This run uses the ASAP7 PDK with modified .lib files. The gates' delay, capacitance and power values were changed, so the results differ from those of the original ASAP7. The other PDK files (.lef, .gds, wire RC) are unchanged.

`config.mk`:
```
export PLATFORM = asap7
export DESIGN_NAME = au_gray_cnt
export DESIGN_NICKNAME = d
export VERILOG_FILES = /design/src/rtl/au_pkg.sv /design/src/rtl/au_bin2gray.sv /design/src/rtl/au_gray_cnt.sv
export SDC_FILE = /design/constraint.sdc
export NUM_CORES = 1
export LEC_CHECK = 0
export BC_NLDM_LIB_FILES = /design/modified/asap7sc7p5t_AO_RVT_FF_nldm_211120.lib /design/modified/asap7sc7p5t_INVBUF_RVT_FF_nldm_220122.lib /design/modified/asap7sc7p5t_OA_RVT_FF_nldm_211120.lib /design/modified/asap7sc7p5t_SIMPLE_RVT_FF_nldm_211120.lib /design/modified/asap7sc7p5t_SEQ_RVT_FF_nldm_220123.lib
export BUFFER_PORTS_ARGS = -buffer_cell BUFx2_ASAP7_75t_R
export CAP_MARGIN = 20
export CORE_UTILIZATION = 50
export CORNER = BC
export DETAILED_ROUTE_END_ITERATION = 12
export PLACE_DENSITY_LB_ADDON = 0.12
export SETUP_SLACK_MARGIN = 50.0
export SYNTH_ARGS = -nofsm -noshare
export SYNTH_HDL_FRONTEND = slang
export SYNTH_HIERARCHICAL = 1
export SYNTH_MINIMUM_KEEP_SIZE = 0
export SYNTH_SLANG_ARGS = --single-unit
```
`constraint.sdc`:
```
# times in ps, capacitances in fF
create_clock -name clk -period 403 [get_ports clk]
set_clock_uncertainty 10 [all_clocks]
set_input_delay 60.45 -clock clk [delete_from_list [all_inputs] [get_ports clk]]
set_output_delay 60.45 -clock clk [all_outputs]
set_load 1 [all_outputs]
```
`src/rtl/au_pkg.sv`:
```
// Shared definitions for the au_* Gray-code blocks: architecture codes and
// width-generic Gray/binary conversion helpers.
package au_pkg;

    localparam int AU_ARCH_BIN  = 0;
    localparam int AU_ARCH_GRAY = 1;
    localparam int AU_MAXW      = 64;

    typedef logic [AU_MAXW-1:0] au_word_t;

    typedef enum logic [1:0] {
        OP_HOLD = 2'd0,
        OP_CLR  = 2'd1,
        OP_LD   = 2'd2,
        OP_STEP = 2'd3
    } au_op_e;

    function automatic au_word_t au_mask(input int w);
        if (w >= AU_MAXW)
            return '1;
        return (au_word_t'(1) << w) - au_word_t'(1);
    endfunction

    function automatic au_word_t bin2gray(input au_word_t x, input int w);
        au_word_t xm;
        xm = x & au_mask(w);
        return xm ^ (xm >> 1);
    endfunction

    // Prefix XOR from the MSB down, done as log2(AU_MAXW) shift-xor stages.
    function automatic au_word_t gray2bin(input au_word_t x, input int w);
        au_word_t r;
        r = x & au_mask(w);
        for (int s = 1; s < AU_MAXW; s = s * 2)
            r = r ^ (r >> s);
        return r;
    endfunction

endpackage

```
`src/rtl/au_bin2gray.sv`:
```
// Combinational binary-to-Gray converter.
module au_bin2gray #(
    parameter int WIDTH = 8
) (
    input  logic [WIDTH-1:0] b,
    output logic [WIDTH-1:0] g
);

    assign g = b ^ (b >> 1);

endmodule

```
`src/rtl/au_gray_cnt.sv`:
```
// Up/down counter with registered Gray and binary images of the same state.
// ARCH selects how the next state is formed; both give cycle-identical outputs.
module au_gray_cnt
    import au_pkg::*;
#(
    parameter int WIDTH = 8,
    parameter int ARCH  = 0,
    parameter int WRAP  = 1
) (
    input  logic             clk,
    input  logic             rst,
    input  logic             clr,
    input  logic             ld,
    input  logic [WIDTH-1:0] d,
    input  logic             en,
    input  logic             dn,
    output logic [WIDTH-1:0] g,
    output logic [WIDTH-1:0] b,
    output logic             wrp
);

    if (WIDTH < 1 || WIDTH > AU_MAXW ||
        (ARCH != AU_ARCH_BIN && ARCH != AU_ARCH_GRAY) ||
        (WRAP != 0 && WRAP != 1)) begin : g_bad_param
        $fatal(1, "au_gray_cnt: bad parameters WIDTH=%0d ARCH=%0d WRAP=%0d",
               WIDTH, ARCH, WRAP);
    end

    localparam logic [WIDTH-1:0] ALL1    = '1;
    localparam logic [WIDTH-1:0] TOP_BIT = ~(ALL1 >> 1);

    logic [WIDTH-1:0] g_q, b_q;
    logic             wrp_q;
    logic [WIDTH-1:0] ld_g;
    logic [WIDTH-1:0] step_b, step_g;
    logic             at_edge, blocked;
    au_op_e           op;

    always_comb begin
        op = OP_HOLD;
        if (clr)
            op = OP_CLR;
        else if (ld)
            op = OP_LD;
        else if (en)
            op = OP_STEP;
    end

    assign at_edge = dn ? (b_q == '0) : (b_q == ALL1);
    assign blocked = (WRAP == 0) && at_edge;

    au_bin2gray #(.WIDTH(WIDTH)) u_ld_gray (
        .b (d),
        .g (ld_g)
    );

    if (ARCH == AU_ARCH_BIN) begin : g_arch_bin
        assign step_b = dn ? (b_q - WIDTH'(1)) : (b_q + WIDTH'(1));

        au_bin2gray #(.WIDTH(WIDTH)) u_step_gray (
            .b (step_b),
            .g (step_g)
        );
    end else begin : g_arch_gray
        logic             par;
        logic [WIDTH-1:0] low, flip;

        // Even parity steps up by flipping bit 0; odd parity flips the bit
        // left of the lowest set bit (mirrored for down). The MSB saturates
        // that rule so 100..0 wraps to 0 and 0 wraps down to 100..0.
        always_comb begin
            par  = ^g_q;
            low  = g_q & (~g_q + WIDTH'(1));
            flip = WIDTH'(1);
            if (par != dn) begin
                if (g_q == '0 || low == TOP_BIT)
                    flip = TOP_BIT;
                else
                    flip = low << 1;
            end
        end

        assign step_g = g_q ^ flip;
        assign step_b = WIDTH'(gray2bin(AU_MAXW'(step_g), WIDTH));
    end

    always_ff @(posedge clk) begin
        if (rst) begin
            g_q   <= '0;
            b_q   <= '0;
            wrp_q <= 1'b0;
        end else begin
            case (op)
                OP_CLR: begin
                    g_q   <= '0;
                    b_q   <= '0;
                    wrp_q <= 1'b0;
                end
                OP_LD: begin
                    g_q   <= ld_g;
                    b_q   <= d;
                    wrp_q <= 1'b0;
                end
                OP_STEP: begin
                    wrp_q <= at_edge;
                    if (!blocked) begin
                        g_q <= step_g;
                        b_q <= step_b;
                    end
                end
                default: wrp_q <= 1'b0;
            endcase
        end
    end

    assign g   = g_q;
    assign b   = b_q;
    assign wrp = wrp_q;

endmodule

```
`asap7_excerpts/config.mk`:
```
# Excerpt of asap7/config.mk
# A value set with ?= is a default, which the design's own settings replace.
export DONT_USE_CELLS          = *x1p*_ASAP7* *xp*_ASAP7*
export DONT_USE_CELLS          += SDF* ICG*
export IO_PLACER_H             ?= M4
export IO_PLACER_V             ?= M5
export PLACE_DENSITY ?= 0.60
export MIN_ROUTING_LAYER       ?= M2
export MIN_CLK_ROUTING_LAYER   ?= M4
export MAX_ROUTING_LAYER       ?= M7
```
`asap7_excerpts/tech.lef`:
```
# Excerpt of asap7/lef/asap7_tech_1x_201209.lef
LAYER M2
  TYPE ROUTING ;
  DIRECTION HORIZONTAL ;
  WIDTH 0.018 ;
  PITCH 0.045 0.036 ;
END M2
LAYER M3
  TYPE ROUTING ;
  DIRECTION VERTICAL ;
  PITCH 0.036 ;
  WIDTH 0.018 ;
END M3
LAYER M4
  TYPE ROUTING ;
  DIRECTION HORIZONTAL ;
  PITCH 0.048 ;
  WIDTH 0.024 ;
END M4
LAYER M5
  TYPE ROUTING ;
  DIRECTION VERTICAL ;
  PITCH 0.048 ;
  WIDTH 0.024 ;
END M5
LAYER M6
  TYPE ROUTING ;
  DIRECTION HORIZONTAL ;
  PITCH 0.064 ;
  WIDTH 0.032 ;
END M6
LAYER M7
  TYPE ROUTING ;
  DIRECTION VERTICAL ;
  PITCH 0.064 ;
  WIDTH 0.032 ;
  TYPE ROUTING ;
  DIRECTION VERTICAL ;
END M7
# Excerpt of asap7/lef/asap7sc7p5t_28_R_1x_220121a.lef
SITE asap7sc7p5t
  CLASS CORE ;
  SIZE 0.054 BY 0.270 ;
END asap7sc7p5t
```
`asap7_excerpts/setRC.tcl`:
```
# Excerpt of asap7/setRC.tcl
# Resistance in kohm and capacitance in fF, per um of wire. Final timing uses extracted values instead.
set_layer_rc -layer M2 -resistance 4.62311E-02 -capacitance 1.84542E-01
set_layer_rc -layer M3 -resistance 3.63251E-02 -capacitance 1.53955E-01
set_layer_rc -layer M4 -resistance 2.03083E-02 -capacitance 1.89434E-01
set_layer_rc -layer M5 -resistance 1.93005E-02 -capacitance 1.71593E-01
set_layer_rc -layer M6 -resistance 1.18619E-02 -capacitance 1.76146E-01
set_layer_rc -layer M7 -resistance 1.25311E-02 -capacitance 1.47030E-01
set_wire_rc -signal -resistance 3.23151E-02 -capacitance 1.73323E-01
set_wire_rc -clock -resistance 5.13971E-02 -capacitance 1.44549E-01
```
`asap7_excerpts/modified/cells.lib`:
```
/* modified .lib (not the original values) */
/* An excerpt, not the whole library; the values are the modified ones that the flow read. Cells:
   for some kinds of gate, the type with the most instances after synthesis of run 1. Some cells of
   the worst setup path after layout of run 1 are included. Some of that path's arcs have their
   delay table, with only the index points near the path's slews and loads. Of an arc's conditions,
   only those that set its delay on the path are kept. The other tables are samples, cut to their
   first index points. All files have the units and conditions of the first. Other cells, attributes
   and tables are omitted. */
/* /design/modified/asap7sc7p5t_AO_RVT_FF_nldm_211120.lib (modified) */
library (asap7sc7p5t_AO_RVT_FF_nldm_211120) {
  delay_model : table_lookup;
  capacitive_load_unit (1,ff);
  leakage_power_unit : "1pW";
  time_unit : "1ps";
  voltage_unit : "1V";
  nom_voltage : 0.77;
  lu_table_template (delay_template_7x7_x1) {
    variable_1 : input_net_transition;
    variable_2 : total_output_net_capacitance;
  }
  cell (AOI21x1_ASAP7_75t_R) {
    area : 0.11664;
    leakage_power () {
      value : 168.049;
    }
    pin (Y) {
      direction : output;
      function : "(!A1 * !B) + (!A2 * !B)";
      timing () {
        related_pin : "A1";
        timing_sense : negative_unate;
        timing_type : combinational;
        cell_rise (delay_template_7x7_x1) {
          index_1 ("5, 10");
          index_2 ("0.36, 0.72");
          values ( \
            "8.41508, 9.87616", \
            "9.74077, 11.3651" \
          );
        }
      }
    }
    pin (A1) {
      direction : input;
      capacitance : 1.12821;
    }
    pin (A2) {
      direction : input;
      capacitance : 0.991691;
    }
    pin (B) {
      direction : input;
      capacitance : 1.12987;
    }
  }
}
/* /design/modified/asap7sc7p5t_INVBUF_RVT_FF_nldm_220122.lib (modified) */
library (asap7sc7p5t_INVBUF_RVT_FF_nldm_211120) {
  lu_table_template (delay_template_7x7_x1) {
    variable_1 : input_net_transition;
    variable_2 : total_output_net_capacitance;
  }
  cell (BUFx2_ASAP7_75t_R) {
    area : 0.0729;
    leakage_power () {
      value : 120.03;
    }
    pin (Y) {
      direction : output;
      function : "A";
      timing () {
        related_pin : "A";
        timing_sense : positive_unate;
        timing_type : combinational;
        cell_rise (delay_template_7x7_x1) {
          index_1 ("5, 10");
          index_2 ("1.44, 2.88");
          values ( \
            "19.8911, 23.476", \
            "22.2812, 25.8569" \
          );
        }
      }
    }
    pin (A) {
      direction : input;
      capacitance : 0.611665;
    }
  }
  cell (INVx1_ASAP7_75t_R) {
    area : 0.04374;
    leakage_power () {
      value : 58.0568;
    }
    pin (Y) {
      direction : output;
      function : "!A";
      timing () {
        related_pin : "A";
        timing_sense : negative_unate;
        timing_type : combinational;
        cell_rise (delay_template_7x7_x1) {
          index_1 ("5, 10");
          index_2 ("0.72, 1.44, 2.88");
          values ( \
            "8.4943, 11.7241, 18.0487", \
            "10.9116, 14.4745, 20.7705" \
          );
        }
      }
    }
    pin (A) {
      direction : input;
      capacitance : 0.738413;
    }
  }
}
/* /design/modified/asap7sc7p5t_OA_RVT_FF_nldm_211120.lib (modified) */
library (asap7sc7p5t_OA_RVT_FF_nldm_211120) {
  lu_table_template (delay_template_7x7_x1) {
    variable_1 : input_net_transition;
    variable_2 : total_output_net_capacitance;
  }
  power_lut_template (power_template_7x7_x1) {
    variable_1 : input_transition_time;
    variable_2 : total_output_net_capacitance;
  }
  cell (OA211x2_ASAP7_75t_R) {
    area : 0.11664;
    leakage_power () {
      value : 182.384;
    }
    pin (Y) {
      direction : output;
      function : "(A1 * B * C) + (A2 * B * C)";
      timing () {
        related_pin : "A1";
        timing_sense : positive_unate;
        timing_type : combinational;
        cell_rise (delay_template_7x7_x1) {
          index_1 ("5, 10, 20");
          index_2 ("1.44, 2.88");
          values ( \
            "24.1988, 27.8044", \
            "25.9734, 29.4594", \
            "29.3901, 32.9608" \
          );
        }
      }
      internal_power () {
        related_pin : "C";
        when : "(!A1 * A2 * B)";
        rise_power (power_template_7x7_x1) {
          index_1 ("5, 10");
          index_2 ("1.44, 2.88, 5.76");
          values ( \
            "0.266058, 0.273013, 0.283719", \
            "0.263591, 0.270311, 0.281108" \
          );
        }
      }
    }
    pin (A1) {
      direction : input;
      capacitance : 0.633164;
    }
    pin (A2) {
      direction : input;
      capacitance : 0.66739;
    }
    pin (B) {
      direction : input;
      capacitance : 0.51131;
    }
    pin (C) {
      direction : input;
      capacitance : 0.523295;
    }
  }
}
/* /design/modified/asap7sc7p5t_SIMPLE_RVT_FF_nldm_211120.lib (modified) */
library (asap7sc7p5t_SIMPLE_RVT_FF_nldm_250407) {
  lu_table_template (delay_template_7x7) {
    variable_1 : input_net_transition;
    variable_2 : total_output_net_capacitance;
  }
  power_lut_template (power_template_7x7) {
    variable_1 : input_transition_time;
    variable_2 : total_output_net_capacitance;
  }
  cell (AND2x2_ASAP7_75t_R) {
    area : 0.08748;
    cell_leakage_power : 165.415;
    leakage_power () {
      value : 165.415;
    }
    pin (Y) {
      direction : output;
      function : "(A * B)";
    }
    pin (A) {
      direction : input;
      capacitance : 0.599459;
    }
    pin (B) {
      direction : input;
      capacitance : 0.611632;
    }
  }
  cell (AND2x4_ASAP7_75t_R) {
    area : 0.1458;
    pin (Y) {
      direction : output;
      function : "(A * B)";
      timing () {
        related_pin : "B";
        timing_sense : positive_unate;
        timing_type : combinational;
        cell_fall (delay_template_7x7) {
          index_1 ("20, 40");
          index_2 ("2.88, 5.76");
          values ( \
            "28.9146, 32.4395", \
            "36.3259, 40.0432" \
          );
        }
      }
    }
    pin (A) {
      direction : input;
      capacitance : 1.19599;
    }
    pin (B) {
      direction : input;
      capacitance : 1.15254;
    }
  }
  cell (FAx1_ASAP7_75t_R) {
    area : 0.20412;
    cell_leakage_power : 245.777;
    leakage_power () {
      value : 245.777;
    }
    pin (CON) {
      direction : output;
      function : "(!A * !B) + (!A * !CI) + (!B * !CI)";
      timing () {
        related_pin : "A";
        timing_sense : negative_unate;
        timing_type : combinational;
        cell_rise (delay_template_7x7) {
          index_1 ("5, 10, 20");
          index_2 ("0.72, 1.44");
          values ( \
            "18.1195, 22.9955", \
            "19.8665, 24.759", \
            "23.0624, 27.9546" \
          );
        }
      }
    }
    pin (SN) {
      direction : output;
      function : "(A * B * !CI) + (A * !B * CI) + (!A * B * CI) + (!A * !B * !CI)";
    }
    pin (A) {
      direction : input;
      capacitance : 2.16588;
    }
    pin (B) {
      direction : input;
      capacitance : 2.3765;
    }
    pin (CI) {
      direction : input;
      capacitance : 1.75037;
    }
  }
  cell (NAND2x1_ASAP7_75t_R) {
    area : 0.08748;
    cell_leakage_power : 204.464;
    leakage_power () {
      value : 204.464;
    }
    pin (Y) {
      direction : output;
      function : "(!A) + (!B)";
      timing () {
        related_pin : "A";
        timing_sense : negative_unate;
        timing_type : combinational;
        cell_rise (delay_template_7x7) {
          index_1 ("5, 10, 20");
          index_2 ("0.72, 1.44");
          values ( \
            "11.7875, 14.8309", \
            "14.2788, 17.3405", \
            "18.6873, 22.3302" \
          );
        }
      }
    }
    pin (A) {
      direction : input;
      capacitance : 1.18688;
    }
    pin (B) {
      direction : input;
      capacitance : 1.1886;
    }
  }
  cell (NOR3x1_ASAP7_75t_R) {
    area : 0.16038;
    cell_leakage_power : 81.4577;
    leakage_power () {
      value : 81.4577;
    }
    pin (Y) {
      direction : output;
      function : "(!A * !B * !C)";
      timing () {
        related_pin : "A";
        timing_sense : negative_unate;
        timing_type : combinational;
        cell_rise (delay_template_7x7) {
          index_1 ("5, 10");
          index_2 ("0.72, 1.44, 2.88");
          values ( \
            "8.25187, 10.7907, 15.6716", \
            "9.9278, 12.5007, 17.3953" \
          );
        }
      }
    }
    pin (A) {
      direction : input;
      capacitance : 1.34912;
    }
    pin (B) {
      direction : input;
      capacitance : 1.3127;
    }
    pin (C) {
      direction : input;
      capacitance : 1.27577;
    }
  }
  cell (OR2x2_ASAP7_75t_R) {
    area : 0.08748;
    cell_leakage_power : 185.83;
    leakage_power () {
      value : 185.83;
    }
    pin (Y) {
      direction : output;
      function : "(A) + (B)";
    }
    pin (A) {
      direction : input;
      capacitance : 0.470778;
    }
    pin (B) {
      direction : input;
      capacitance : 0.469074;
    }
  }
  cell (OR4x1_ASAP7_75t_R) {
    area : 0.10206;
    pin (Y) {
      direction : output;
      function : "(A) + (B) + (C) + (D)";
      timing () {
        related_pin : "C";
        timing_sense : positive_unate;
        timing_type : combinational;
        cell_fall (delay_template_7x7) {
          index_1 ("40, 80");
          index_2 ("0.72, 1.44, 2.88");
          values ( \
            "50.8734, 55.8099, 63.7264", \
            "58.5847, 63.6495, 71.8226" \
          );
        }
      }
    }
    pin (A) {
      direction : input;
      capacitance : 0.538683;
    }
    pin (B) {
      direction : input;
      capacitance : 0.503189;
    }
    pin (C) {
      direction : input;
      capacitance : 0.502114;
    }
    pin (D) {
      direction : input;
      capacitance : 0.516963;
    }
  }
  cell (XNOR2x1_ASAP7_75t_R) {
    area : 0.17496;
    pin (Y) {
      direction : output;
      function : "(A * B) + (!A * !B)";
      timing () {
        related_pin : "B";
        timing_sense : positive_unate;
        timing_type : combinational;
        when : "A";
        cell_fall (delay_template_7x7) {
          index_1 ("5, 10, 20, 40");
          index_2 ("1.44, 2.88, 5.76");
          values ( \
            "14.3956, 17.5317, 23.4099", \
            "16.0485, 19.1803, 25.0705", \
            "18.9854, 22.1187, 28.0293", \
            "23.2504, 26.4175, 32.3617" \
          );
        }
      }
    }
    pin (A) {
      direction : input;
      capacitance : 1.63078;
    }
    pin (B) {
      direction : input;
      capacitance : 1.64826;
    }
  }
  cell (XOR2x2_ASAP7_75t_R) {
    area : 0.16038;
    cell_leakage_power : 238.157;
    leakage_power () {
      value : 238.157;
    }
    pin (Y) {
      direction : output;
      function : "(A * !B) + (!A * B)";
      internal_power () {
        related_pin : "B";
        rise_power (power_template_7x7) {
          index_1 ("5, 10, 20");
          index_2 ("1.44, 2.88, 5.76");
          values ( \
            "1.37834, 1.39273, 1.41648", \
            "1.36528, 1.38259, 1.40138", \
            "1.35789, 1.37412, 1.39518" \
          );
        }
      }
    }
    pin (A) {
      direction : input;
      capacitance : 0.965951;
    }
    pin (B) {
      direction : input;
      capacitance : 1.04929;
    }
  }
}
/* /design/modified/asap7sc7p5t_SEQ_RVT_FF_nldm_220123.lib (modified) */
library (asap7sc7p5t_SEQ_RVT_FF_nldm_220123) {
  lu_table_template (delay_template_7x7) {
    variable_1 : input_net_transition;
    variable_2 : total_output_net_capacitance;
  }
  power_lut_template (passive_power_template_7x1) {
    variable_1 : input_transition_time;
  }
  cell (DFFHQNx1_ASAP7_75t_R) {
    area : 0.2916;
    leakage_power () {
      value : 287.833;
    }
    pin (QN) {
      direction : output;
      function : "IQN";
      timing () {
        related_pin : "CLK";
        timing_sense : non_unate;
        timing_type : rising_edge;
        cell_fall (delay_template_7x7) {
          index_1 ("20, 40");
          index_2 ("2.88, 5.76, 11.52");
          values ( \
            "77.4103, 92.3869, 117.387", \
            "84.0349, 99.0112, 123.994" \
          );
        }
      }
    }
    pin (CLK) {
      direction : input;
      capacitance : 0.480249;
      internal_power () {
        when : "(!D * !QN)";
        fall_power (passive_power_template_7x1) {
          index_1 ("5, 10");
          values ( \
            "1.1606, 1.15123" \
          );
        }
      }
    }
    pin (D) {
      direction : input;
      capacitance : 0.571642;
    }
    ff (IQN,IQNN) {
      clocked_on : "CLK";
      next_state : "!D";
    }
  }
}
```
The following results are with the modified .lib, not the original.
== The excerpt's cells in the synthesized netlist of run 1 ==
Cells by type
  INVx1: number 21, total area 0.919 um^2
  DFFHQNx1: number 17, total area 4.957 um^2
  OA211x2: number 15, total area 1.750 um^2
  NAND2x1: number 15, total area 1.312 um^2
  XOR2x2: number 14, total area 2.245 um^2
  BUFx2: number 7, total area 0.510 um^2
  NOR3x1: number 5, total area 0.802 um^2
  AND2x2: number 4, total area 0.350 um^2
  OR2x2: number 3, total area 0.262 um^2
  AOI21x1: number 2, total area 0.233 um^2
  FAx1: number 1, total area 0.204 um^2
  XNOR2x1: number 1, total area 0.175 um^2
  AND2x4: number 1, total area 0.146 um^2
  OR4x1: number 1, total area 0.102 um^2
  types not in the excerpt (16): number 42, total area 4.884 um^2
  total: number 149, total area 18.852 um^2

== Slew, load and delay along the final worst setup path of run 1 ==
With extracted wires. A load is pins plus wire; the timer also models wire resistance, so a delay can differ from the table's value at that load.
Launch
  path type: register to register
  launch clock arrival: 52.1 ps
Arc by arc
  DFFHQNx1: timing arc CLK -> QN, edges rise -> fall, wire delay to the input 0.0 ps, input transition 33.5 ps, load capacitance 4.77 fF, arc delay 91.4 ps, arrival at the output 143.5 ps
  OR4x1: timing arc C -> Y, edges fall -> fall, wire delay to the input 0.7 ps, input transition 60.1 ps, load capacitance 1.72 fF, arc delay 61.3 ps, arrival at the output 205.5 ps
  OR4x2: timing arc C -> Y, edges fall -> fall, wire delay to the input 0.1 ps, input transition 26.8 ps, load capacitance 4.20 fF, arc delay 67.2 ps, arrival at the output 272.8 ps
  AND2x4: timing arc B -> Y, edges fall -> fall, wire delay to the input 0.4 ps, input transition 35.4 ps, load capacitance 1.76 fF, arc delay 33.2 ps, arrival at the output 306.4 ps
  XNOR2x1: timing arc B -> Y, edges fall -> fall, wire delay to the input 0.2 ps, input transition 10.4 ps, load capacitance 1.76 fF, arc delay 16.8 ps, arrival at the output 323.4 ps
  XOR2x2: timing arc B -> Y, edges fall -> rise, wire delay to the input 0.1 ps, input transition 16.8 ps, load capacitance 0.65 fF, arc delay 25.7 ps, arrival at the output 349.1 ps
  OA211x2: timing arc A1 -> Y, edges rise -> rise, wire delay to the input 0.0 ps, input transition 6.7 ps, load capacitance 0.71 fF, arc delay 23.0 ps, arrival at the output 372.2 ps
At the end point
  arrival: 372.2 ps
  data required time: 430.4 ps
  path slack: 58.2 ps

The following results are with the modified .lib, not the original.
==> results of run 1 <==
## what timing repair did
action,CTS,global route
setup endpoints to repair,2,2
pin swaps,1,2
setup buffers,2,3
resized for setup,1,0
hold buffers,0,0
endpoints found under the hold margin,0,0
## critical path: stages (launching register included)
cell,delay [ps]
DFFHQNx1,91
OR4x1,61
OR4x2,67
AND2x4,33
XNOR2x1,17
XOR2x2,26
OA211x2,23
## through the flow
| step | worst slack, ps | instances | instance area [um2] | total power [W] |
|---|---|---|---|---|
| 2_1_floorplan | 57.2 | 149 | 18.9 | 0.000176 |
| 3_5_place_dp | 46.4 | 217 | 21.8 | 0.000189 |
| 5_1_grt | 50.2 | 226 | 22.6 | 0.000232 |
| 6_report | 58.2 | 226 | 22.6 | 0.000227 |
| 4_1_cts | 53.8 | 223 | 22.3 | 0.000226 |
| 3_3_place_gp | 53.7 | 217 | 21.8 | 0.000189 |
## sequential cells by signal, indices dropped and copies added (netlist names)
register,count
wrp,1
g,8
b,8
## final cells by class
cell class | count | area, um2
Inverter | 21 | 0.933
Timing Repair Buffer | 39 | 2.97
Sequential cell | 17 | 4.99
Fill cell | 212 | 13.7
Multi-Input combinational cell | 101 | 12.1
Clock buffer | 4 | 0.292
Tap cell | 44 | 1.28
## how the worst min path moves through the flow
stage                      startpoint                 to  slack, ps  depth (start not counted)
detailed placement  g[4]$_SDFFE_PP0P_  g[4]$_SDFFE_PP0P_         80                          2
CTS                              d[1]  b[1]$_SDFFE_PP0P_         26                          2
global route                     d[1]  b[1]$_SDFFE_PP0P_         25                          2
global placement    g[0]$_SDFFE_PP0P_  g[0]$_SDFFE_PP0P_         79                          2
finish                           d[1]  b[1]$_SDFFE_PP0P_         27                          2
floorplan                        d[1]  b[1]$_SDFFE_PP0P_         60                          1
## layer usage
metal	vias to the layer above	global-route usage, %	part of all wire, %
M7	-	0	0
M6	0	0	0
M5	0	2.99	4.1
M4	16	1.86	9.3
M3	87	13.3	47
M2	751	14.9	39
M1	558	-	-
## power groups by stage
stage               registers, W   logic, W  clock network (W)
detailed placement      0.000117  0.0000725                  0
finish                  0.000113  0.0000749          0.0000392
global route            0.000113  0.0000774          0.0000411
CTS                     0.000113  0.0000736          0.0000397
global placement        0.000117  0.0000722                  0
floorplan               0.000116  0.0000600                  0
## cells in the final DEF (no fill, tap or decap)
master and n:
BUFx2 34, INVx1 20, NAND2x1 15, OA211x2 15, DFFHQNx1 15, XOR2x2 14
OA21x2 13, BUFx3 9, XNOR2x2 6, NOR3x1 5, NOR2x1 5, AND2x2 4
AND4x2 3, OR2x2 3, AND3x1 2, AOI21x1 2, AO21x1 2, DFFHQNx2 2
INVx2 1, AND4x1 1, OR4x1 1, OR4x2 1, AND2x4 1, XNOR2x1 1
AO32x1 1, AND5x1 1, OA31x2 1, AOI211x1 1, AO221x1 1, OR3x1 1
FAx1 1
## cells by family after synthesis
kind of cell             count (synthesis)  share of synthesized area (%)
flip-flops                              17                           26.3
adder cells (fa/ha/maj)                  1                           1.08
buffers and inverters                   31                           9.59
AO/OA/AOI/OAI                           36                           22.0
AND/OR/NAND/NOR                         43                           23.1
XOR/XNOR                                21                           17.9
==> metrics.md, run 1 <==
| Metric | Value |
|---|---|
| First-pass GRT wire length | 583 um |
| Wl on M2 | 142 um |
| Clk pwr share | 17.2% |
| LEAKAGE | 26.9 nW |
| Synth area leader | DFFHQNx1 |
| Synthesized area | 18.9 um2 |
| FF-to-FF setup slack | 58 ps |
| Clock sink total | 17 |
| Core area | 36.2 um2 |
| Detailed Routing Iterations Pass 1 | 2 |
| # DRC | 0 |
| H-tree depth | 1 |
| Post-synth ARST share | 0% |
| Final setup fails | 0 |
| Hold Path Class | input pin to register |
| Maximum clock frequency | 2.90 GHz |
| Initial Util | 52.0% |
| Min cycle time layout | 345 ps |
| M4 WL | 34 um |
| Syn_area_per_cell | 0.127 um2 |
| Fin util | 62.2% |
| Final setup TNS | 0 ps |
| FF-to-FF path depth | 6 |
| Number of global-route vias before repair | 1296 |
| Fin. Hold Viols | 0 |
| Max FO, Critical Path | 5 |
| Die W | 8.14 um |
| M3 WL | 174 um |
| CTS tree | built |
| VDD IR-drop max | 2420 uV |
| Gate Count Post-Synth | 149 |
| Crit end category | register |
| Synthesis-stage register bit count | 17 |
| Critical Path RT | 430 ps |
| Main synth FF type | DFFHQNx1 |
| Warnings from Yosys | 34 |
| Via count | 1412 |
| Worst slew margin | 49.2% |
| Largest net degree at the start of global routing | 16 |
| Post-DP HPWL | 277 um |
| Share of the synthesized area in the top cell type | 26.3% |
| Count leader, synth | INVx1 |
| Setup CP Type | register to register |
| Sequential Power Share | 49.8% |
| Pwr/cell area | 10100 nW/um2 |
| Switching portion of total power | 23.0% |
| Synth top area cells | DFFHQNx1, XOR2x2, OA211x2 |
| Routed WL | 367 um |
| Seq/Total Area, Yosys | 26.3% |
| Share of post-route cells with drive strength above 1 | 58.8% |
| Clk Latency, worst-skew pair | 52 ps |
| Commonest cells in the netlist | INVx1, DFFHQNx1, NAND2x1, OA211x2, XOR2x2 |
| Sw power | 0.0000522 W |
| Net Count, Synth | 164 |
| Grt total ovfl | 0 |
| Worst Setup Start Kind | register |
| DRT antenna net count | 0 |
| RSZ-0062 raised after global routing | no |
| GRT Total Usage | 6.79% |
| Final-stage net count | 198 |
| Max capacitance violation total | 0 |
| GP Congestion | 0.475 |
| Port Buffers | 30 |
| FF-to-FF End | g[6]$_SDFFE_PP0P_ |
| CP startpoint | b[2]$_SDFFE_PP0P_ |
| Status | complete, no violations |
| CTS Root Cell | BUFx2 |
| Num rows | 22 |
| Final period utilization | 85.6% |
| Syn-to-layout area delta | 19.6% |
| Ant diodes | 0 |
| Slew @ Worst Pin | 163 ps |
| Comb pwr share | 33.0% |
| Final Max Slew Viols | 0 |
| Crit path arrival time | 372 ps |
| WHS | 27.2 ps |
| Avg Vias per Cell | 6.25 |
| Netlist cell types | 30 |
| Int Pwr | 0.000175 W |
| Detailed-route wire length per cell | 1.62 um |
| # IOs | 31 |
| Crit path to | g[6]$_SDFFE_PP0P_ |
| DIE AREA | 66.3 um2 |
| Iter 0 DRT Violations | 19 |
| CTS max path bufs | 2 |
| Die Y | 8.14 um |
| Num CTS Buffers | 3 |
| FF-to-FF Start | b[2]$_SDFFE_PP0P_ |
| Reg clk slew, reported paths | 33 ps |
No activity file was read; power rests on OpenSTA's default activity.
==> run 2, diff against run 1 <==
--- a/config.mk
+++ b/config.mk
@@ -8,6 +8,7 @@
 export BC_NLDM_LIB_FILES = /design/modified/asap7sc7p5t_AO_RVT_FF_nldm_211120.lib /design/modified/asap7sc7p5t_INVBUF_RVT_FF_nldm_220122.lib /design/modified/asap7sc7p5t_OA_RVT_FF_nldm_211120.lib /design/modified/asap7sc7p5t_SIMPLE_RVT_FF_nldm_211120.lib /design/modified/asap7sc7p5t_SEQ_RVT_FF_nldm_220123.lib
 export BUFFER_PORTS_ARGS = -buffer_cell BUFx2_ASAP7_75t_R
 export CAP_MARGIN = 20
+export CORE_ASPECT_RATIO = 1.2
 export CORE_UTILIZATION = 50
 export CORNER = BC
 export DETAILED_ROUTE_END_ITERATION = 12
==> constraint.sdc (replaced) <==
# times in ps, capacitances in fF
create_clock -name clk -period 403 [get_ports clk]
set_clock_uncertainty 10 [all_clocks]
set_input_delay 60.45 -clock clk [delete_from_list [all_inputs] [get_ports clk]]
set_output_delay 60.45 -clock clk [all_outputs]
set_load 2 [all_outputs]
The following results are with the modified .lib, not the original.
==> run 2 against run 1 <==
Worst setup slack worse by 2.7 ps. Combinational power up 0.9%. Register-to-register slack worse by 3 ps. First-iteration DRC count up 5.3%. Sequential share of layout area up 0.057 points. Final area down 0.26%. Critical endpoint unchanged.
==> metrics.md, run 2 (same netlist as run 1, synthesis figures left out) <==
| Metric | Value |
|---|---|
| Crit path arrival time | 376 ps (+4 ps) |
| CP Buf/Inv Count | 0 (unchanged) |
| Num rows | 24 (+9.1%) |
| M3 WL | 171 um (-1.7%) |
| Post-DP HPWL | 275 um (-1.0%) |
| Number of global-route vias before repair | 1348 (+4.0%) |
| Cell area after layout | 22.5 um2 (-0.26%) |
| H-tree depth | 1 (unchanged) |
| Final setup fails | 0 (unchanged) |
| Critical Path RT | 432 ps (about the same) |
| # DRC | 0 (unchanged) |
| Max incr delay on CP | 95 ps (+4 ps) |
| DIE AREA | 66.4 um2 (+0.15%) |
| Final period utilization | 86.2% (+0.66 points) |
| Via count | 1396 (-1.1%) |
| LEAKAGE | 26.6 nW (-1.2%) |
| Slew @ Worst Pin | 166 ps (+3.72 ps) |
| Routed WL | 362 um (-1.4%) |
| GP Congestion | 0.495 (+4.2%) |
| M4 WL | 37 um (+8.8%) |
| Hold Path Class | input pin to register |
| Non-filler cells, final | 228 (+0.88%) |
| Syn-to-layout area delta | 19.3% |
| Slowest-stage cell, CP | DFFHQNx2 |
| Fin. Hold Viols | 0 (unchanged) |
| Port Buffers | 30 (unchanged) |
| Pwr/cell area | 10000 nW/um2 (-0.64%) |
| Core area | 36.0 um2 (-0.56%) |
| CTS Hold Bufs | 0 (unchanged) |
| Maximum clock frequency | 2.88 GHz (-0.77%) |
| Max capacitance violation total | 0 (unchanged) |
| # IOs | 31 (unchanged) |
| Final Max Slew Viols | 0 (unchanged) |
| CTS max path bufs | 2 (unchanged) |
| Final-stage net count | 196 (-1.0%) |
| Avg Vias per Cell | 6.12 (-2.0%) |
| Crit end category | register |
| Clk Latency, worst-skew pair | 53 ps (about the same) |
| GRT Total Usage | 6.97% (+0.18 points) |
| DRT antenna net count | 0 (unchanged) |
| CTS tree | built |
| Die W | 7.61 um (-6.6%) |
| Initial Util | 52.3% (+0.29 points) |
| Clock sink total | 17 (unchanged) |
| Crit path cell chain | OR4x1, OR4x2, AND2x4, XNOR2x1, XOR2x2, OA211x2 |
| Most common cell after layout, fill and taps aside | BUFx2 |
| VDD IR-drop max | 3670 uV (+52%) |
| Die Y | 8.73 um (+7.2%) |
| Setup CP Type | register to register |
| Wl on M2 | 136 um (-4.2%) |
| Share of post-route cells with drive strength above 1 | 58.9% (+0.098 points) |
| Final setup TNS | 0 ps (unchanged) |
| Min cycle time layout | 347 ps (+2.68 ps) |
| Detailed Routing Iterations Pass 1 | 2 (unchanged) |
| Reg clk slew, reported paths | 34 ps (about the same) |
| Worst Setup Start Kind | register |
| Status | complete, no violations |
| Ant diodes | 0 (unchanged) |
| Iter 0 DRT Violations | 20 (+1) |
| Num CTS Buffers | 3 (unchanged) |
| First-pass GRT wire length | 607 um (+4.1%) |
| Max FO, Critical Path | 6 (+1) |
| Cells after DPL | 221 (+1.8%) |
| CTS Root Cell | BUFx2 |
| Kind of cell adding the most delay to the critical path | simple AND/OR/NAND/NOR gates |
| Fin util | 62.4% (+0.19 points) |
| Cell Area, Placed | 21.9 um2 (+0.53%) |
| Worst slew margin | 48.0% (-1.2 points) |
| Grt total ovfl | 0 (unchanged) |
| Leading cell types in the layout, fill and taps excluded | BUFx2, INVx1, NAND2x1, OA211x2, DFFHQNx1 |
| Largest net degree at the start of global routing | 16 (unchanged) |
| Detailed-route wire length per cell | 1.59 um (-2.2%) |
| RSZ-0062 raised after global routing | no |
-- run 2: final timing paths --
| check | startpoint | to | slack [ps] | cells past startpoint |
|---|---|---|---|---|
| worst max-delay path | b[1]$_SDFFE_PP0P_ | g[6]$_SDFFE_PP0P_ | 56 | 6 |
| worst max register to register | b[1]$_SDFFE_PP0P_ | g[6]$_SDFFE_PP0P_ | 56 | 6 |
| worst min register to register | g[5]$_SDFFE_PP0P_ | g[5]$_SDFFE_PP0P_ | 83 | 2 |
| worst min-delay path | d[1] | b[1]$_SDFFE_PP0P_ | 26 | 2 |
-- run 2: worst reg2reg max path, stage delays in order, from the launching register on --
cell	delay [ps]
DFFHQNx2	95
OR4x1	60
OR4x2	68
AND2x4	34
XNOR2x1	17
XOR2x2	26
OA211x2	23
-- run 2: per-stage QoR --
stage | hold slack, ps | worst slack [ps] | total power [W]
finish | 25.5 | 55.5 | 0.000225
global route | 25.8 | 49.8 | 0.000230
CTS | 24.7 | 53.1 | 0.000225
detailed placement | 79.1 | 45.3 | 0.000191
global placement | 79.2 | 49.3 | 0.000191
floorplan | 60.3 | 53.1 | 0.000177
-- run 2: repair_timing --
action,in CTS,in global routing
gates cloned,0,0
setup buffers,1,2
gates resized for setup,2,0
setup endpoints to repair,2,1
-- run 2: layer usage --
metal	track usage [%]	share of wire, %	up-vias
M7	0	0	-
M6	0	0	0
M5	2.93	4.4	0
M4	2.78	10	17
M3	13.3	47	86
M2	15.0	38	739
M1	-	-	554
-- run 2: cell type report --
class | instances | area, um2
timing repair buffer | 37 | 2.80
multi-input combinational | 101 | 12.1
sequential | 17 | 4.99
clock inverter | 1 | 0.0583
fill | 209 | 13.5
clock buffer | 3 | 0.219
inverter | 21 | 0.948
tap | 48 | 1.40
-- run 2: power by group --
part / switching, W / internal (W)
logic: 0.0000289 / 0.0000467
registers: 0.00000437 / 0.000108
clock network: 0.0000210 / 0.0000156
==> run 3, diff against run 2 <==
--- a/config.mk
+++ b/config.mk
@@ -14,8 +14,10 @@
 export DETAILED_ROUTE_END_ITERATION = 12
 export PLACE_DENSITY_LB_ADDON = 0.12
 export SETUP_SLACK_MARGIN = 50.0
+export SLEW_MARGIN = 20
 export SYNTH_ARGS = -nofsm -noshare
 export SYNTH_HDL_FRONTEND = slang
 export SYNTH_HIERARCHICAL = 1
 export SYNTH_MINIMUM_KEEP_SIZE = 0
 export SYNTH_SLANG_ARGS = --single-unit
+export TNS_END_PERCENT = 100
==> constraint.sdc (replaced) <==
# times in ps, capacitances in fF
create_clock -name clk -period 403 [get_ports clk]
set_clock_uncertainty 10 [all_clocks]
set_input_delay 60.45 -clock clk [delete_from_list [all_inputs] [get_ports clk]]
set_output_delay 60.45 -clock clk [all_outputs]
set_load 0.5 [all_outputs]
The following results are with the modified .lib, not the original.
==> run 3 against run 2 <==
Worst setup slack better by 4.3 ps. Critical endpoint unchanged. Combinational power is 2% lower. Cell count up 0.44%. Sequential power about the same. Power grew 0.27%. Clock power increased by 6.0%. Global-route usage decreased by 0.16 points. Largest cell class unchanged. Final area up 0.39%. Clock-buffer cell count up 1. Sequential share of layout area decreased by 0.086 points. Via count down 3.0%.
==> metrics.md, run 3 (same netlist as run 1, synthesis figures left out) <==
| Metric | Value |
|---|---|
| Clk Latency, worst-skew pair | 52 ps (about the same) |
| Die W | 7.61 um (unchanged) |
| DIE AREA | 66.4 um2 (unchanged) |
| Port Buffers | 30 (unchanged) |
| Most common cell after layout, fill and taps aside | BUFx2 |
| Status | complete, no violations |
| Ant diodes | 0 (unchanged) |
| WHS | 27.5 ps (+1.95 ps) |
| Crit path arrival time | 370 ps (-6 ps) |
| LEAKAGE | 26.8 nW (+0.54%) |
| RSZ-0062 raised after global routing | no |
| FF-to-FF path depth | 6 (unchanged) |
| Iter 0 DRT Violations | 26 (+30%) |
| Avg Vias per Cell | 5.91 (-3.4%) |
| Worst setup margin | 59.8 ps (+4.27 ps) |
| Critical Path RT | 430 ps (-2 ps) |
| DRT antenna net count | 0 (unchanged) |
| Grt total ovfl | 0 (unchanged) |
| Pre-CTS setup slack | 33.5 ps (-11.8 ps) |
| Final setup TNS | 0 ps (unchanged) |
| First-pass GRT wire length | 592 um (-2.5%) |
| FF-to-FF Start | b[1]$_SDFFE_PP0P_ |
| Crit end category | register |
| Pwr/cell area | 9990 nW/um2 (-0.12%) |
| Core area | 36.0 um2 (unchanged) |
| Max capacitance violation total | 0 (unchanged) |
| Detailed Routing Iterations Pass 1 | 2 (unchanged) |
| Maximum clock frequency | 2.91 GHz (+1.2%) |
| Initial Util | 52.3% (unchanged) |
| # DRC | 0 (unchanged) |
| Layer with the highest usage | M2 |
| Total power | 0.000226 W (+0.27%) |
| Num CTS Buffers | 3 (unchanged) |
| Leading cell types in the layout, fill and taps excluded | BUFx2, INVx1, NAND2x1, OA211x2, DFFHQNx1 |
| Min cycle time layout | 343 ps (-4.27 ps) |
| CTS max path bufs | 2 (unchanged) |
| CTS tree | built |
| Worst Hold Path EP | b[1]$_SDFFE_PP0P_ |
| FF-to-FF setup slack | 60 ps (+4 ps) |
| Worst Hold Path Cells | 2 (unchanged) |
| M3 GRT Util | 13.8% (+0.51 points) |
| # IOs | 31 (unchanged) |
| VDD IR-drop max | 4450 uV (+21%) |
| Die Y | 8.73 um (unchanged) |
| CTS Hold Bufs | 0 (unchanged) |
| Reg clk slew, reported paths | 33 ps (-2 ps) |
| Setup CP Type | register to register |
| Number of global-route vias before repair | 1351 (+0.22%) |
| Via count | 1354 (-3.0%) |
| Num rows | 24 (unchanged) |
| Worst hold start | d[1] |
| Worst Setup Start Kind | register |
| GR Layer Usage M2 | 14.3% (-0.73 points) |
| Detailed-route wire length per cell | 1.54 um (-2.9%) |
| GP Congestion | 0.489 (-1.2%) |
| Worst slew margin | 48.5% (+0.49 points) |
| Hold Path Class | input pin to register |
| CTS Root Cell | BUFx2 |
| H-tree depth | 1 (unchanged) |
| Syn-to-layout area delta | 19.8% |
| FF-to-FF End | g[6]$_SDFFE_PP0P_ |
| Routed WL | 353 um (-2.5%) |
| Fin. Hold Viols | 0 (unchanged) |
| Final period utilization | 85.2% (-1.1 points) |
| GRT Total Usage | 6.81% (-0.16 points) |
| Max FO, Critical Path | 6 (unchanged) |
| Clock sink total | 17 (unchanged) |
| Final setup fails | 0 (unchanged) |
| Largest net degree at the start of global routing | 16 (unchanged) |
| Post-DP HPWL | 271 um (-1.4%) |
| Final-stage net count | 197 (+0.51%) |
| GR Util M4 | 2.47% (-0.31 points) |
| Share of post-route cells with drive strength above 1 | 58.6% (-0.33 points) |
| Final Max Slew Viols | 0 (unchanged) |
| Slew @ Worst Pin | 165 ps (-1.55 ps) |
-- run 3: cell types whose count changed in the layout (fill, tap and decap cells not counted), sizes merged --
cell,before,now
INV,22,21
BUF,40,42
-- run 3: critical path, stage by stage, from the launching register on --
cell,delay [ps]
DFFHQNx2,92
OR4x1,58
OR4x2,67
AND2x4,33
XNOR2x1,17
XOR2x2,26
OA211x2,23
-- run 3: routing by layer --
metal / wire, um / vias up / part of all wire (%)
M7: 0 / - / 0
M6: 0 / 0 / 0
M5: 15 / 0 / 4.2
M4: 33 / 16 / 9.3
M3: 172 / 83 / 49
M2: 131 / 699 / 37
M1: - / 556 / -
-- run 3: cell type report --
cell class                 count  area (um2)
fill                         202        13.5
tap                           48        1.40
timing repair buffer          38        2.89
inverter                      21       0.933
clock buffer                   4       0.292
multi-input combinational    101        12.1
sequential                    17        4.99
-- run 3: timing repair --
| item | in CTS | in global routing |
|---|---|---|
| resized for setup | 2 | 1 |
| pin swaps | 1 | 2 |
| setup endpoints to repair | 4 | 2 |
| hold endpoints to repair | 0 | 0 |
| setup buffers | 2 | 2 |
-- run 3: worst max path at each step --
stage / from / end / slack, ps / cells after the start
after floorplan: b[0]$_SDFFE_PP0P_ / g[5]$_SDFFE_PP0P_ / 50 / 7
after global routing: b[0]$_SDFFE_PP0P_ / g[6]$_SDFFE_PP0P_ / 49 / 6
final: b[1]$_SDFFE_PP0P_ / g[6]$_SDFFE_PP0P_ / 60 / 6
after global placement: b[0]$_SDFFE_PP0P_ / g[5]$_SDFFE_PP0P_ / 43 / 7
after CTS: b[1]$_SDFFE_PP0P_ / g[6]$_SDFFE_PP0P_ / 50 / 7
after detailed placement: b[0]$_SDFFE_PP0P_ / g[6]$_SDFFE_PP0P_ / 34 / 7
-- run 3: stage by stage --
stage,utilization [%],cells,area (um2)
6_report,62.7,229,22.6
5_1_grt,62.7,229,22.6
4_1_cts,62.1,227,22.4
3_5_place_dp,60.8,221,21.9
3_3_place_gp,60.8,221,21.9
2_1_floorplan,-,149,18.9
-- run 3: report_power, final --
part / internal, W / total (W) / switching (W) / leakage (nW)
logic: 0.0000470 / 0.0000741 / 0.0000271 / 21.1
registers: 0.000108 / 0.000113 / 0.00000429 / 5.44
clock network: 0.0000191 / 0.0000388 / 0.0000197 / 0.240
